==> src/rtl/cpu_ctrl_unit.sv <==
// -----------------------------------------------------------------------------
// cpu_ctrl_unit
// Multi-cycle control sequencer for a small accumulator CPU. Each instruction
// walks FETCH -> DECODE -> EXEC (-> WRITE_BACK when WB_EN=1) and the unit
// produces the program-counter address, the decoded instruction fields and
// the accumulator / register-file write enables.
//
// Ports
//   clk        : single clock, all state updates on the rising edge
//   rstn       : asynchronous active-low reset
//   instr      : program-memory word {opcode[2:0], operand[REG_ADDR_W-1:0]}
//   stall      : hold request, freezes sequencing while high
//   acc_zero   : accumulator-equals-zero flag, used by JZ
//   pc_addr    : registered program counter
//   op_code    : opcode field of the instruction register
//   addr       : operand field of the instruction register
//   acc_ce     : accumulator write enable (LOAD/ADD/SUB write phase)
//   ce         : one-hot register-file write enables (STORE write phase)
//   halted     : high while in HALTED
//   curr_state : FETCH=000 DECODE=001 EXEC=010 WRITE_BACK=011 HALTED=100
// -----------------------------------------------------------------------------
module cpu_ctrl_unit #(
    parameter int  PC_W       = 5,
    parameter int  REG_ADDR_W = 2,
    parameter int  WB_EN      = 1,
    localparam int NUM_REGS   = 2 ** REG_ADDR_W,
    localparam int IW         = 3 + REG_ADDR_W
) (
    input  logic                  clk,
    input  logic                  rstn,
    input  logic [IW-1:0]         instr,
    input  logic                  stall,
    input  logic                  acc_zero,
    output logic [PC_W-1:0]       pc_addr,
    output logic [2:0]            op_code,
    output logic [REG_ADDR_W-1:0] addr,
    output logic                  acc_ce,
    output logic [NUM_REGS-1:0]   ce,
    output logic                  halted,
    output logic [2:0]            curr_state
);

    localparam logic [2:0] ST_FETCH  = 3'b000;
    localparam logic [2:0] ST_DECODE = 3'b001;
    localparam logic [2:0] ST_EXEC   = 3'b010;
    localparam logic [2:0] ST_WB     = 3'b011;
    localparam logic [2:0] ST_HALTED = 3'b100;

    localparam logic [2:0] OP_LOAD  = 3'b001;
    localparam logic [2:0] OP_STORE = 3'b010;
    localparam logic [2:0] OP_ADD   = 3'b011;
    localparam logic [2:0] OP_SUB   = 3'b100;
    localparam logic [2:0] OP_JMP   = 3'b101;
    localparam logic [2:0] OP_JZ    = 3'b110;
    localparam logic [2:0] OP_HALT  = 3'b111;

    logic [2:0]            r_state;
    logic [2:0]            w_next_state;
    logic [PC_W-1:0]       r_pc;
    logic [IW-1:0]         r_ir;
    logic [2:0]            w_op;
    logic [REG_ADDR_W-1:0] w_opnd;
    logic                  w_wphase;
    logic                  w_pc_upd;
    logic                  w_take;
    logic [PC_W-1:0]       w_offset;

    assign w_op   = r_ir[IW-1 -: 3];
    assign w_opnd = r_ir[REG_ADDR_W-1:0];

    // The write phase is the last phase of a normal instruction.
    assign w_wphase = (WB_EN != 0) ? (r_state == ST_WB) : (r_state == ST_EXEC);

    // HALT never reaches a PC update, even when its EXEC is the write phase.
    assign w_pc_upd = w_wphase && !stall && (w_op != OP_HALT);
    assign w_take   = (w_op == OP_JMP) || ((w_op == OP_JZ) && acc_zero);
    assign w_offset = w_take ? PC_W'(w_opnd) : {PC_W{1'b0}};

    assign pc_addr    = r_pc;
    assign op_code    = w_op;
    assign addr       = w_opnd;
    assign curr_state = r_state;

    // State register.
    always_ff @(posedge clk or negedge rstn) begin
        if (!rstn) begin
            r_state <= ST_FETCH;
        end else begin
            r_state <= w_next_state;
        end
    end

    // Program counter and instruction register; both hold while stalled.
    always_ff @(posedge clk or negedge rstn) begin
        if (!rstn) begin
            r_pc <= {PC_W{1'b0}};
            r_ir <= {IW{1'b0}};
        end else begin
            if ((r_state == ST_FETCH) && !stall) begin
                r_ir <= instr;
            end
            if (w_pc_upd) begin
                // Natural PC_W-bit overflow gives the modulo wrap.
                r_pc <= r_pc + PC_W'(1'b1) + w_offset;
            end
        end
    end

    // Next-state logic; HALTED ignores stall, illegal codes recover to FETCH.
    always_comb begin
        w_next_state = ST_FETCH;
        case (r_state)
            ST_FETCH: begin
                if (stall) w_next_state = ST_FETCH;
                else       w_next_state = ST_DECODE;
            end
            ST_DECODE: begin
                if (stall) w_next_state = ST_DECODE;
                else       w_next_state = ST_EXEC;
            end
            ST_EXEC: begin
                if (stall)                 w_next_state = ST_EXEC;
                else if (w_op == OP_HALT)  w_next_state = ST_HALTED;
                else if (WB_EN != 0)       w_next_state = ST_WB;
                else                       w_next_state = ST_FETCH;
            end
            ST_WB: begin
                if (stall) w_next_state = ST_WB;
                else       w_next_state = ST_FETCH;
            end
            ST_HALTED: w_next_state = ST_HALTED;
            default:   w_next_state = ST_FETCH;
        endcase
    end

    // Output decode: enables only in an unstalled write phase, so a stalled
    // write phase fires exactly once, in its first unstalled cycle.
    always_comb begin
        acc_ce = 1'b0;
        ce     = {NUM_REGS{1'b0}};
        halted = (r_state == ST_HALTED);
        if (w_wphase && !stall) begin
            case (w_op)
                OP_LOAD, OP_ADD, OP_SUB: acc_ce = 1'b1;
                OP_STORE: ce = {{(NUM_REGS-1){1'b0}}, 1'b1} << w_opnd;
                default: begin
                    acc_ce = 1'b0;
                    ce     = {NUM_REGS{1'b0}};
                end
            endcase
        end else begin
            acc_ce = 1'b0;
            ce     = {NUM_REGS{1'b0}};
        end
    end

endmodule

==> config.mk <==
export PLATFORM = ihp-sg13g2
export DESIGN_NAME = cpu_ctrl_unit
export DESIGN_NICKNAME = d
export VERILOG_FILES = /design/src/rtl/cpu_ctrl_unit.sv
export SDC_FILE = /design/constraint.sdc
export NUM_CORES = 1
export LEC_CHECK = 0
export BUFFER_PORTS_ARGS = -buffer_cell sg13g2_buf_4
export CORE_AREA = 18 18 81 84
export CTS_CLUSTER_DIAMETER = 50
export DETAILED_ROUTE_END_ITERATION = 7
export DIE_AREA = 0 0 99 102
export HOLD_SLACK_MARGIN = 0.02
export REMOVE_ABC_BUFFERS = 1
export SLEW_MARGIN = 25
export SYNTH_ARGS = -nofsm -noshare
export SYNTH_HDL_FRONTEND = slang
export SYNTH_SLANG_ARGS = --single-unit
==> constraint.sdc <==
create_clock -name clk -period 1.05 [get_ports clk]
set_input_delay 0.1575 -clock clk [delete_from_list [all_inputs] [get_ports clk]]
set_output_delay 0.1575 -clock clk [all_outputs]
set_load 0.02 [all_outputs]
# == After elaboration in Yosys (flattened, before gate mapping) ==
# Cells that the tools add are included.
# word_totals
regBits,13
inputBits,9
out_inout_bits,19
wordCells,37
# classes
addsub,2
n_eq_ne,12
n_shift,1
n_mux,11
reduce_logical,8
# op_table
op,n
"3-bit equality test, second input constant",5
3-bit case mux with 5 select lines,1
"3-bit by 2-bit equality test with 1-bit output, second input constant",4
4-bit two-way mux,2
"3-bit by 1-bit equality test with 1-bit output, second input constant",2
2-bit two-way mux,3
3-bit two-way mux,2
"5-bit by 1-bit adder with 5-bit output, second input constant",1
5-bit by 2-bit adder with 5-bit output,1
1-bit logical AND,4
"1-bit by 2-bit left shift with 4-bit output, first input constant",1
3-bit logical NOT,1
1-bit two-way mux,3
"3-bit != test, second input constant",1
3-bit OR reduction,1
1-bit logical NOT,1
1-bit logical OR,1

# == Longest topological paths before layout ==
# Gate-level depths: netlist of the first run.
# logic_depth
depth_word,5
depth_mapped,5

# == Worst setup path before layout of the first run ==
# OpenSTA, ideal clock, no wires.
# synth_path
kind,reg2reg
startpoint,register r_ir[3]
endpoint,register r_pc[4] (netlist: pc_addr[4])
setup_ns,0.124
arrival_time_ns,1.020
path_slack_ns,-0.095
stages_incl_launch_ff,6
cell_sequence,dfrbpq_1 -> nand3b_1 -> a21o_1 -> a221oi_1 -> nand4_1 -> xnor2_1
# synth_between
elab_chain_cells,5
# synth_rtl
item,line_no,rtl
from (decl),60,logic [IW-1:0] r_ir;
from (signal assigned),97,r_ir <= {IW{1'b0}};
from (signal assigned),100,r_ir <= instr;
3-bit equality test,76,assign w_take = (w_op == OP_JMP) || ((w_op == OP_JZ) && acc_zero);
1-bit logical AND,76,
1-bit logical OR,76,
2-bit two-way mux,77,assign w_offset = w_take ? PC_W'(w_opnd) : {PC_W{1'b0}};
5-bit by 2-bit adder with 5-bit output,104,r_pc <= r_pc + PC_W'(1'b1) + w_offset;
to (signal assigned),96,r_pc <= {PC_W{1'b0}};
to (signal assigned),104,
to (decl),59,logic [PC_W-1:0] r_pc;
# Several ways; a longest one is shown, not always the timed one.
# A chain may end at the register's enable or synchronous reset.

# == Worst setup path after layout of the first run ==
# layout_path
startpoint,register r_state[2] (netlist: curr_state[2])
endpoint,output port ce[0]
# layout_between
elab_chain_cells,3
# layout_rtl
item,line_no,rtl
from (decl),57,logic [2:0] r_state;
from (signal assigned),89,r_state <= w_next_state;
3-bit by 2-bit equality test with 1-bit output,72,assign w_wphase = (WB_EN != 0) ? (r_state == ST_WB) : (r_state == ST_EXEC);
1-bit logical AND,142,if (w_wphase && !stall) begin
4-bit two-way mux,142,
to (decl),38,"output logic [NUM_REGS-1:0] ce,"
# Every way passes these cells.

==> results.tsv, run 1 <==
stage	metric	value	unit
flow_run	max-capacitance violation count	0	
setup_path	worst setup path category	register to primary output	
floorplan	die area	10100	µm²
setup_path	CP delay by family, top	simple AND/OR/NAND/NOR gates	
status	failing checks	setup timing	
cts	number of CTS-inserted buffers	3	
sta	final setup fails	8	
cells_and_area	commonest non-fill, non-tap cell in the layout	buf_4	
logic_synthesis	Synth Register Bits	13	
cts	CTS tree	built	
drt	# DRC	0	
cts	hold_buf cts	0	
global_routing	Overflow after GRT	0	
logic_synthesis	Mean Syn Cell Area	16.86	µm²
setup_path	slowest stage delay, CP	0.21	ns
logic_synthesis	Synth Cell Area	1265	µm²
sta	hold slack final	0.1310	ns
drt	Vias	664	
drt	Metal4 wire len	6	µm
global_routing	first-pass GRT wire length	4838	µm
power	peak supply drop	11.06	mV
floorplan	Core Area	4010	µm²
setup_path	crit path max fanout	2	
setup_path	critical path cell sequence	nor2_2, and3_1, buf_2, nand3_1, nor3_2, buf_4	
sta	final hold violations	0	
status	status	complete, but fails checks	
global_routing	vias in the first global route	721	
drt	Routed Antenna Nets	0	
sta	crit path time final	1.209	ns
cts	CTS sink cnt	13	
drt	1st-iter DRT viols	25	
floorplan	row cnt	17	
drt	Metal3 WL	1219	µm
drt	wire per inst	21.75	µm
cells_and_area	fillers	248	
cts	Root Driver	buf_2	
placed_design	Setup WS pre-CTS	-0.04198	ns
setup_path	Required @ worst endpoint	0.89	ns
floorplan	# Taps	0	
global_routing	largest net degree at the start of global routing	9	
sta	Final WS setup	-0.1591	ns
setup_path	Worst Setup Start Kind	register	
cells_and_area	fin cells	130	
floorplan	Starting Density	0.3154	
placed_design	placed insts	121	
global_routing	initial antenna violation count	0	
logic_synthesis	synth unique cells	21	
drt	vias per inst	5.108	
drt	Metal2 wire length	1601	µm
power	Static Leak	141.2	nW
sta	max-fanout violation count	0	
sta	worst relative slew slack	0.9172	
cts	Max Buffers Root-to-Sink	2	
power	Power, Total	2.263	mW
sta	Pins Over Slew Limit	0	
logic_synthesis	post-synthesis sequential area ratio	0.5036	
sta	period utilization	1.151	
cells_and_area	fraction of layout cells with a size suffix above 1	0.3462	
sta	f_max	827.1	MHz
setup_path	slowest cell on the critical path	dfrbpq_2	
placed_design	routability cong.	0.5364	
cells_and_area	diodes inserted	0	
cells_and_area	final core occ	0.4756	
floorplan	I/O pin cnt	28	
floorplan	Die W	99	µm
cts	clock-pin slew on the worst setup and hold paths	0.08	ns
logic_synthesis	Ys Warns	1	
cts	clock insertion delay at the later pin of the skew report	0.18	ns
min_path	class of the worst hold path	input port to register	
sta	Least-Margin Pin Slew	0.2077	ns
power	pwr/cell area	1187	nW/µm²
placed_design	port bufs	27	
sta	Final Skew	0.01140	ns
cells_and_area	Syn-to-layout area delta	50.79	%
global_routing	Total GRT Usage	0.04349	
cells_and_area	layout net count	140	
drt	DRT Pass-1 Iters	4	
setup_path	crit path buf inv count	2	
sta	RSZ-0062 raised after global routing	yes	
setup_path	Crit. End Element	primary output	
placed_design	post-DP HPWL	2269	µm
logic_synthesis	Mapped Cells	75	
cells_and_area	commonest cells after routing, fill and taps aside	27 x buf_4, 21 x buf_1, 10 x dfrbpq_1, 8 x nor2_1, 7 x inv_1	
floorplan	die height	102	µm
setup_path	Worst EP arrival	1.05	ns
cts	H-tree depth	1	
drt	total routed wirelength	2828	µm
cell families after synthesis:
group,Yosys count,synth area share
multiplexers,4,0.05883
flip-flops,13,0.5036
buffers and inverters,6,0.02583
AO/OA/AOI/OAI,13,0.1104
XOR/XNOR,5,0.05739
AND/OR/NAND/NOR,34,0.2439
layer usage:
layer,vias up,track usage,part of all wire
Metal5,-,0,0
Metal4,0,0,0.0021
Metal3,2,0.07023,0.43
Metal1,380,-,-
Metal2,282,0.1072,0.57
power by group:
group / switching, mW / total (mW) / internal [mW]
Clock: 0.102 / 0.163 / 0.0605
Combinational: 0.519 / 1.04 / 0.517
Sequential: 0.112 / 1.07 / 0.953
Total: 0.733 / 2.26 / 1.53
registers in the layout, indices dropped and copies added, names as in the netlist:
name	count
r_ir	5
curr_state	3
pc_addr	5
final timing paths:
check / start / to / slack (ns) / cells past startpoint
max: curr_state[2] / ce[0] / -0.16 / 6
min: instr[0] / r_ir[0] / 0.13 / 3
max reg2reg: r_ir[2] / pc_addr[4] / -0.04 / 5
min reg2reg: pc_addr[4] / pc_addr[4] / 0.31 / 1
max in group asynchronous: rstn / pc_addr[1] / 0.66 / 2
min in group asynchronous: rstn / r_ir[4] / 0.18 / 1
synthesized netlist by cell type:
master | count | area [µm²]
dfrbpq_1 | 13 | 636.9
nor2_1 | 9 | 65.32
inv_1 | 6 | 32.66
nand2_1 | 6 | 43.55
nor3_1 | 5 | 45.36
xnor2_1 | 5 | 72.58
a21o_1 | 3 | 38.10
a21oi_1 | 3 | 27.22
a22oi_1 | 3 | 32.55
mux2_1 | 3 | 54.43
nor2b_1 | 3 | 27.22
o21ai_1 | 3 | 27.22
and2_1 | 2 | 18.14
and3_1 | 2 | 25.40
nand3_1 | 2 | 18.14
nand4_1 | 2 | 21.77
a221oi_1 | 1 | 14.52
mux2_2 | 1 | 19.96
nand2b_1 | 1 | 9.072
nand3b_1 | 1 | 12.70
nor4_2 | 1 | 21.77
per-stage QoR:
step | setup TNS, ns | area (µm²)
floorplan | -0.1613 | 1265
global placement | -0.03157 | 1798
detailed placement | -0.1316 | 1798
CTS | -0.6715 | 1876
global route | -1.603 | 1907
finish | -0.7194 | 1907
worst register-to-register path: stages (launching register included):
cell      delay (ns)
dfrbpq_2        0.22
nand3b_1        0.12
a21o_1          0.14
a221oi_1        0.22
nand4_1         0.15
xnor2_1         0.12
area by class of cell:
| class | count | area [µm²] | area share |
|---|---|---|---|
| Clock buffer | 3 | 27.22 | 0.01427 |
| Timing Repair Buffer | 51 | 571.5 | 0.2997 |
| Sequential cell | 13 | 642.3 | 0.3368 |
| Multi-Input combinational cell | 56 | 627.8 | 0.3292 |
| Clock inverter | 1 | 5.443 | 0.002854 |
| Inverter | 6 | 32.66 | 0.01713 |
repair_timing:
item	CTS	global route
resized for setup	5	6
setup buffers	3	3
pin swaps	8	5
endpoints found under the setup margin	7	11
Power figures use the tool's default switching activity.
==> run 2, diff against run 1 <==
--- a/config.mk
+++ b/config.mk
@@ -5,11 +5,11 @@
 export SDC_FILE = /design/constraint.sdc
 export NUM_CORES = 1
 export LEC_CHECK = 0
-export BUFFER_PORTS_ARGS = -buffer_cell sg13g2_buf_4
 export CORE_AREA = 18 18 81 84
 export CTS_CLUSTER_DIAMETER = 50
 export DETAILED_ROUTE_END_ITERATION = 7
 export DIE_AREA = 0 0 99 102
+export DONT_BUFFER_PORTS = 1
 export HOLD_SLACK_MARGIN = 0.02
 export REMOVE_ABC_BUFFERS = 1
 export SLEW_MARGIN = 25
==> run 2 against run 1 <==
Compared with the run above:
- the run still ends with setup timing unresolved
- die area unchanged
- wire length down 2.8%
- design area down 18%
- critical endpoint is now ce[1]
==> results.tsv, run 2 (synthesized netlist as in run 1, its figures left out) <==
stage	metric	value	unit
status	status	complete, but fails checks	
status	failing checks	setup timing	
cts	clock insertion delay at the later pin of the skew report	0.17	ns
global_routing	largest net degree at the start of global routing	14	
setup_path	Crit. End Element	primary output	
flow_run	max-capacitance violation count	0	
drt	vias per inst	5.943	
drt	Routed Antenna Nets	0	
placed_design	post-DP HPWL	2127	µm
setup_path	worst setup path category	register to primary output	
drt	1st-iter DRT viols	36	
setup_path	slowest cell on the critical path	dfrbpq_2	
setup_path	FF-to-FF Start	r_ir[2]	
floorplan	die area	10100	µm²
drt	total routed wirelength	2749	µm
power	Static Leak	158.9	nW
sta	RSZ-0062 raised after global routing	yes	
setup_path	FF-to-FF End	pc_addr[3]	
cts	Root Driver	buf_2	
cells_and_area	Syn-to-layout area delta	23.67	%
sta	worst relative slew slack	0.9201	
floorplan	Starting Density	0.3154	
drt	Metal2 wire length	1594	µm
sta	f_max	838.6	MHz
setup_path	crit path launch	curr_state[2]	
setup_path	slowest stage delay, CP	0.21	ns
floorplan	# Taps	0	
setup_path	Worst EP arrival	1.04	ns
setup_path	Required @ worst endpoint	0.89	ns
setup_path	Reg2Reg Depth	6	
sta	Final Skew	0.006181	ns
drt	top sig layer	Metal4	
sta	max-fanout violation count	0	
power	peak supply drop	10.15	mV
drt	Vias	630	
setup_path	critical path cell sequence	nor2_2, and3_1, buf_1, nand3_1, nor3_2, buf_2	
global_routing	initial antenna violation count	0	
cells_and_area	layout net count	116	
floorplan	I/O pin cnt	28	
floorplan	Core Area	4010	µm²
cts	CTS sink cnt	13	
drt	# DRC	0	
sta	period utilization	1.136	
sta	final setup fails	7	
placed_design	routability cong.	0.5194	
cells_and_area	fraction of layout cells with a size suffix above 1	0.2075	
floorplan	row cnt	17	
floorplan	Die W	99	µm
power	pwr/cell area	1324	nW/µm²
drt	Metal3 WL	1108	µm
placed_design	port bufs	0	
sta	Least-Margin Pin Slew	0.2005	ns
global_routing	Total GRT Usage	0.03588	
cts	number of CTS-inserted buffers	3	
cts	Max Buffers Root-to-Sink	2	
global_routing	vias in the first global route	605	
min_path	class of the worst hold path	input port to asynchronous set/reset pin	
drt	Metal4 wire len	46	µm
cts	H-tree depth	1	
cells_and_area	commonest non-fill, non-tap cell in the layout	buf_1	
sta	Final WS setup	-0.1425	ns
setup_path	worst reg2reg setup slack	-0.09	ns
power	Power, Total	2.070	mW
cts	CTS tree	built	
cts	hold_buf cts	0	
floorplan	die height	102	µm
cts	clock-pin slew on the worst setup and hold paths	0.08	ns
drt	wire per inst	25.93	µm
drt	DRT Pass-1 Iters	4	
sta	final hold violations	0	
cells_and_area	diodes inserted	0	
sta	Pins Over Slew Limit	0	
global_routing	first-pass GRT wire length	3988	µm
cells_and_area	commonest cells after routing, fill and taps aside	17 x buf_1, 12 x dfrbpq_1, 10 x buf_2, 8 x nor2_1	
placed_design	Setup WS pre-CTS	-0.03689	ns
setup_path	crit path max fanout	2	
setup_path	Worst Setup Start Kind	register	
sta	crit path time final	1.193	ns
global_routing	Overflow after GRT	0	
==> run 2: changes by cell type in the layout (fill, tap and decap cells not counted), moves of 2 or more <==
cell	previous run	this run
buf_4	27	2
buf_1	21	17
buf_2	6	10
dfrbpq_1	10	12
dfrbpq_2	3	1
nand2_1	4	6
nand2_2	2	0
==> run 2: worst max path at each step <==
stage | end | slack (ns) | cells past startpoint
after floorplan | pc_addr[4] | -0.09 | 5
after global placement | pc_addr[4] | 0.02 | 5
after detailed placement | pc_addr[4] | -0.04 | 5
after CTS | ce[1] | -0.14 | 6
after global routing | ce[1] | -0.21 | 6
final | ce[1] | -0.14 | 6
==> run 2: routing by layer <==
layer | GRT usage | up-vias
Metal3 | 0.05686 | 10
Metal4 | 0 | 0
Metal5 | 0 | -
Metal2 | 0.08980 | 283
Metal1 | - | 337
==> run 2: report_power, final <==
group          internal (mW)  total (mW)  switching (mW)
Clock                 0.0603       0.156          0.0954
Combinational          0.370       0.836           0.466
Sequential             0.947        1.08           0.131
Total                   1.38        2.07           0.692
==> run 2: critical path: cells and delay by family (launching register included) <==
family,cells,cell delay (ns)
DFF,1,0.21
and+or+nand+nor,4,0.45
buffers and inverters,2,0.21
==> run 2: layout make-up <==
class,count,area (µm²)
timing repair buffer,27,239.5
multi-input combinational,56,618.7
clock buffer,3,27.22
clock inverter,1,5.443
sequential,13,638.7
inverter,6,34.47
fill,256,2446
==> run 2: repair_timing <==
action	CTS	global route
setup buffers	3	4
setup endpoints to repair	9	13
pin swaps	4	3
cloned	0	0
gates resized for setup	10	4
==> run 2: through the flow <==
stage / cell area (µm²) / std cells / hold slack (ns) / util / setup TNS, ns
floorplan: 1265 / 75 / 0.2531 / - / -0.1613
global placement: 1422 / 95 / 0.2580 / 0.3548 / 0
detailed placement: 1422 / 95 / 0.2588 / 0.3548 / -0.03689
CTS: 1515 / 102 / 0.06554 / 0.3778 / -0.4718
global route: 1564 / 106 / 0.06186 / 0.3900 / -1.340
finish: 1564 / 106 / 0.07520 / 0.3900 / -0.6541
==> run 3, diff against run 2 <==
--- a/config.mk
+++ b/config.mk
@@ -5,12 +5,15 @@
 export SDC_FILE = /design/constraint.sdc
 export NUM_CORES = 1
 export LEC_CHECK = 0
+export CELL_PAD_IN_SITES_DETAIL_PLACEMENT = 1
+export CELL_PAD_IN_SITES_GLOBAL_PLACEMENT = 1
 export CORE_AREA = 18 18 81 84
 export CTS_CLUSTER_DIAMETER = 50
 export DETAILED_ROUTE_END_ITERATION = 7
 export DIE_AREA = 0 0 99 102
 export DONT_BUFFER_PORTS = 1
 export HOLD_SLACK_MARGIN = 0.02
+export PLACE_DENSITY_LB_ADDON = 0.1
 export REMOVE_ABC_BUFFERS = 1
 export SLEW_MARGIN = 25
 export SYNTH_ARGS = -nofsm -noshare
==> constraint.sdc (replaced) <==
create_clock -name clk -period 1.1 [get_ports clk]
set_input_delay 0.165 -clock clk [delete_from_list [all_inputs] [get_ports clk]]
set_output_delay 0.165 -clock clk [all_outputs]
set_load 0.02 [all_outputs]
==> run 3 against run 2 <==
Compared with the run above:
- the flow still finishes with violations (setup timing)
- wire length is 3.4% higher
- sequential cell count stayed put
- clock-buffer cell count stayed put
- combinational power is 7.1% lower
- non-clock buffer count stayed put
- largest cell class unchanged
==> results.tsv, run 3 (synthesized netlist as in run 1, its figures left out) <==
stage	metric	value	unit
setup_path	Reg2Reg Depth	6	
global_routing	largest net degree at the start of global routing	14	
drt	top sig layer	Metal4	
floorplan	Die W	99	µm
setup_path	slowest stage delay, CP	0.21	ns
cells_and_area	FF/Latch Area	644.1	µm²
cells_and_area	diodes inserted	0	
sta	max-fanout violation count	0	
setup_path	worst reg2reg setup slack	0.01	ns
sta	Least-Margin Pin Slew	0.2140	ns
cells_and_area	layout net count	116	
drt	Routed Antenna Nets	0	
setup_path	Critical Path End	ce[0]	
setup_path	crit path buf inv count	3	
sta	RSZ-0062 raised after global routing	yes	
global_routing	Total GRT Usage	0.04203	
sta	worst relative slew slack	0.9147	
status	failing checks	setup timing	
sta	Pins Over Slew Limit	0	
cts	CTS tree	built	
flow_run	max-capacitance violation count	0	
cells_and_area	commonest non-fill, non-tap cell in the layout	buf_1	
placed_design	post-DP HPWL	2242	µm
power	peak supply drop	5.110	mV
power	pwr/cell area	1262	nW/µm²
sta	period utilization	1.101	
cts	Root Driver	buf_2	
sta	final hold violations	0	
drt	Metal3 WL	1195	µm
drt	wire per inst	26.81	µm
cells_and_area	area of the multi-input gates	629.6	µm²
setup_path	worst setup path category	register to primary output	
sta	Final WS setup	-0.1116	ns
sta	f_max	825.3	MHz
setup_path	Crit. End Element	primary output	
cells_and_area	fraction of layout cells with a size suffix above 1	0.2453	
setup_path	FF-to-FF Start	r_ir[2]	
setup_path	Most Frequent Cell on Critical Path	buf_2	
power	Static Leak	148.6	nW
cts	H-tree depth	1	
cts	clock insertion delay at the later pin of the skew report	0.17	ns
setup_path	Levels on crit path	7	
drt	1st-iter DRT viols	27	
placed_design	port bufs	0	
cts	hold_buf cts	0	
drt	Metal4 wire len	9	µm
setup_path	critical path cell sequence	nor2_2, and3_1, buf_2, nand3_1, buf_1, nor3_2, buf_2	
cts	Max Buffers Root-to-Sink	2	
cells_and_area	Syn-to-layout area delta	23.96	%
placed_design	routability cong.	0.4797	
cts	number of CTS-inserted buffers	3	
placed_design	placed inst area	1422	µm²
min_path	class of the worst hold path	input port to asynchronous set/reset pin	
floorplan	die height	102	µm
setup_path	Worst Setup Start Kind	register	
floorplan	row cnt	17	
setup_path	crit path launch	curr_state[2]	
drt	total routed wirelength	2842	µm
drt	DRT Pass-1 Iters	2	
global_routing	vias in the first global route	688	
status	status	complete, but fails checks	
cts	clock-pin slew on the worst setup and hold paths	0.08	ns
setup_path	Required @ worst endpoint	0.94	ns
setup_path	CP delay by family, top	simple AND/OR/NAND/NOR gates	
setup_path	crit path max fanout	3	
drt	Vias	606	
setup_path	Worst EP arrival	1.05	ns
floorplan	die area	10100	µm²
sta	crit path time final	1.212	ns
global_routing	first-pass GRT wire length	4550	µm
drt	vias per inst	5.717	
sta	final setup fails	4	
global_routing	initial antenna violation count	0	
cells_and_area	fin cells	106	
drt	Metal2 wire length	1637	µm
power	Power, Total	1.978	mW
cts	CTS sink cnt	13	
floorplan	Starting Density	0.3154	
cells_and_area	fillers	293	
global_routing	Overflow after GRT	0	
placed_design	placed insts	95	
cells_and_area	commonest cells after routing, fill and taps aside	18 x buf_1, 11 x buf_2, 9 x dfrbpq_1, 8 x nor2_1, 6 x inv_1	
sta	Final Skew	0.002798	ns
drt	# DRC	0	
setup_path	FF-to-FF End	pc_addr[2]	
floorplan	Core Area	4010	µm²
setup_path	slowest cell on the critical path	dfrbpq_2	
floorplan	I/O pin cnt	28	
cells_and_area	Post-Layout Inst Area	1568	µm²
floorplan	# Taps	0	
-- run 3: changes by cell type in the layout (fill, tap and decap cells not counted) --
cell / change
nand2_2: +1
buf_1: +1
buf_4: -2
dfrbpq_1: -3
buf_2: +1
dfrbpq_2: +3
nor3_2: +1
nand2_1: -1
nor3_1: -1
-- run 3: worst min-delay path by stage --
stage	from	end	slack, ns	cells past startpoint
global route	rstn	r_ir[3]	0.06	0
global placement	instr[4]	r_ir[4]	0.26	2
detailed placement	rstn	r_ir[3]	0.27	0
finish	rstn	r_ir[3]	0.08	0
floorplan	rstn	curr_state[0]	0.26	0
CTS	rstn	r_ir[3]	0.07	0
-- run 3: metal layers --
layer	global-route usage	vias to the layer above
Metal1	-	332
Metal2	0.1091	272
Metal4	0	0
Metal5	0	-
Metal3	0.06355	2
-- run 3: through the flow --
stage	setup slack [ns]	setup TNS [ns]	utilization	hold slack (ns)
floorplan	-0.04463	-0.04814	-	0.2606
global placement	0.04149	0	0.3548	0.2641
detailed placement	0.007742	0	0.3548	0.2688
CTS	-0.1138	-0.3158	0.3765	0.06765
global route	-0.1965	-0.9643	0.3910	0.05513
finish	-0.1116	-0.3325	0.3910	0.07942
-- run 3: worst reg2reg max path, stage delays in order, from the launching register on --
cell,delay [ns]
dfrbpq_2,0.21
nand3b_1,0.11
a21o_1,0.15
a221oi_1,0.23
buf_1,0.13
nand2_2,0.05
xnor2_1,0.09
-- run 3: layout make-up --
type | count | area share
flip-flops and latches | 13 | 0.4109
multi-input cells | 56 | 0.4016
inverters | 6 | 0.02199
clock inverters | 1 | 0.003472
repair buffers | 27 | 0.1447
clock buffers | 3 | 0.01736
-- run 3: report_power, final --
part	total [mW]	switching, mW	internal (mW)
logic	0.777	0.435	0.342
registers	1.04	0.131	0.914
clock network	0.157	0.0994	0.0577
-- run 3: timing repair --
action,in CTS,in global routing
endpoints found under the setup margin,7,8
setup buffers,3,4
gates resized for setup,9,7
gates cloned,0,0
pin swaps,5,8
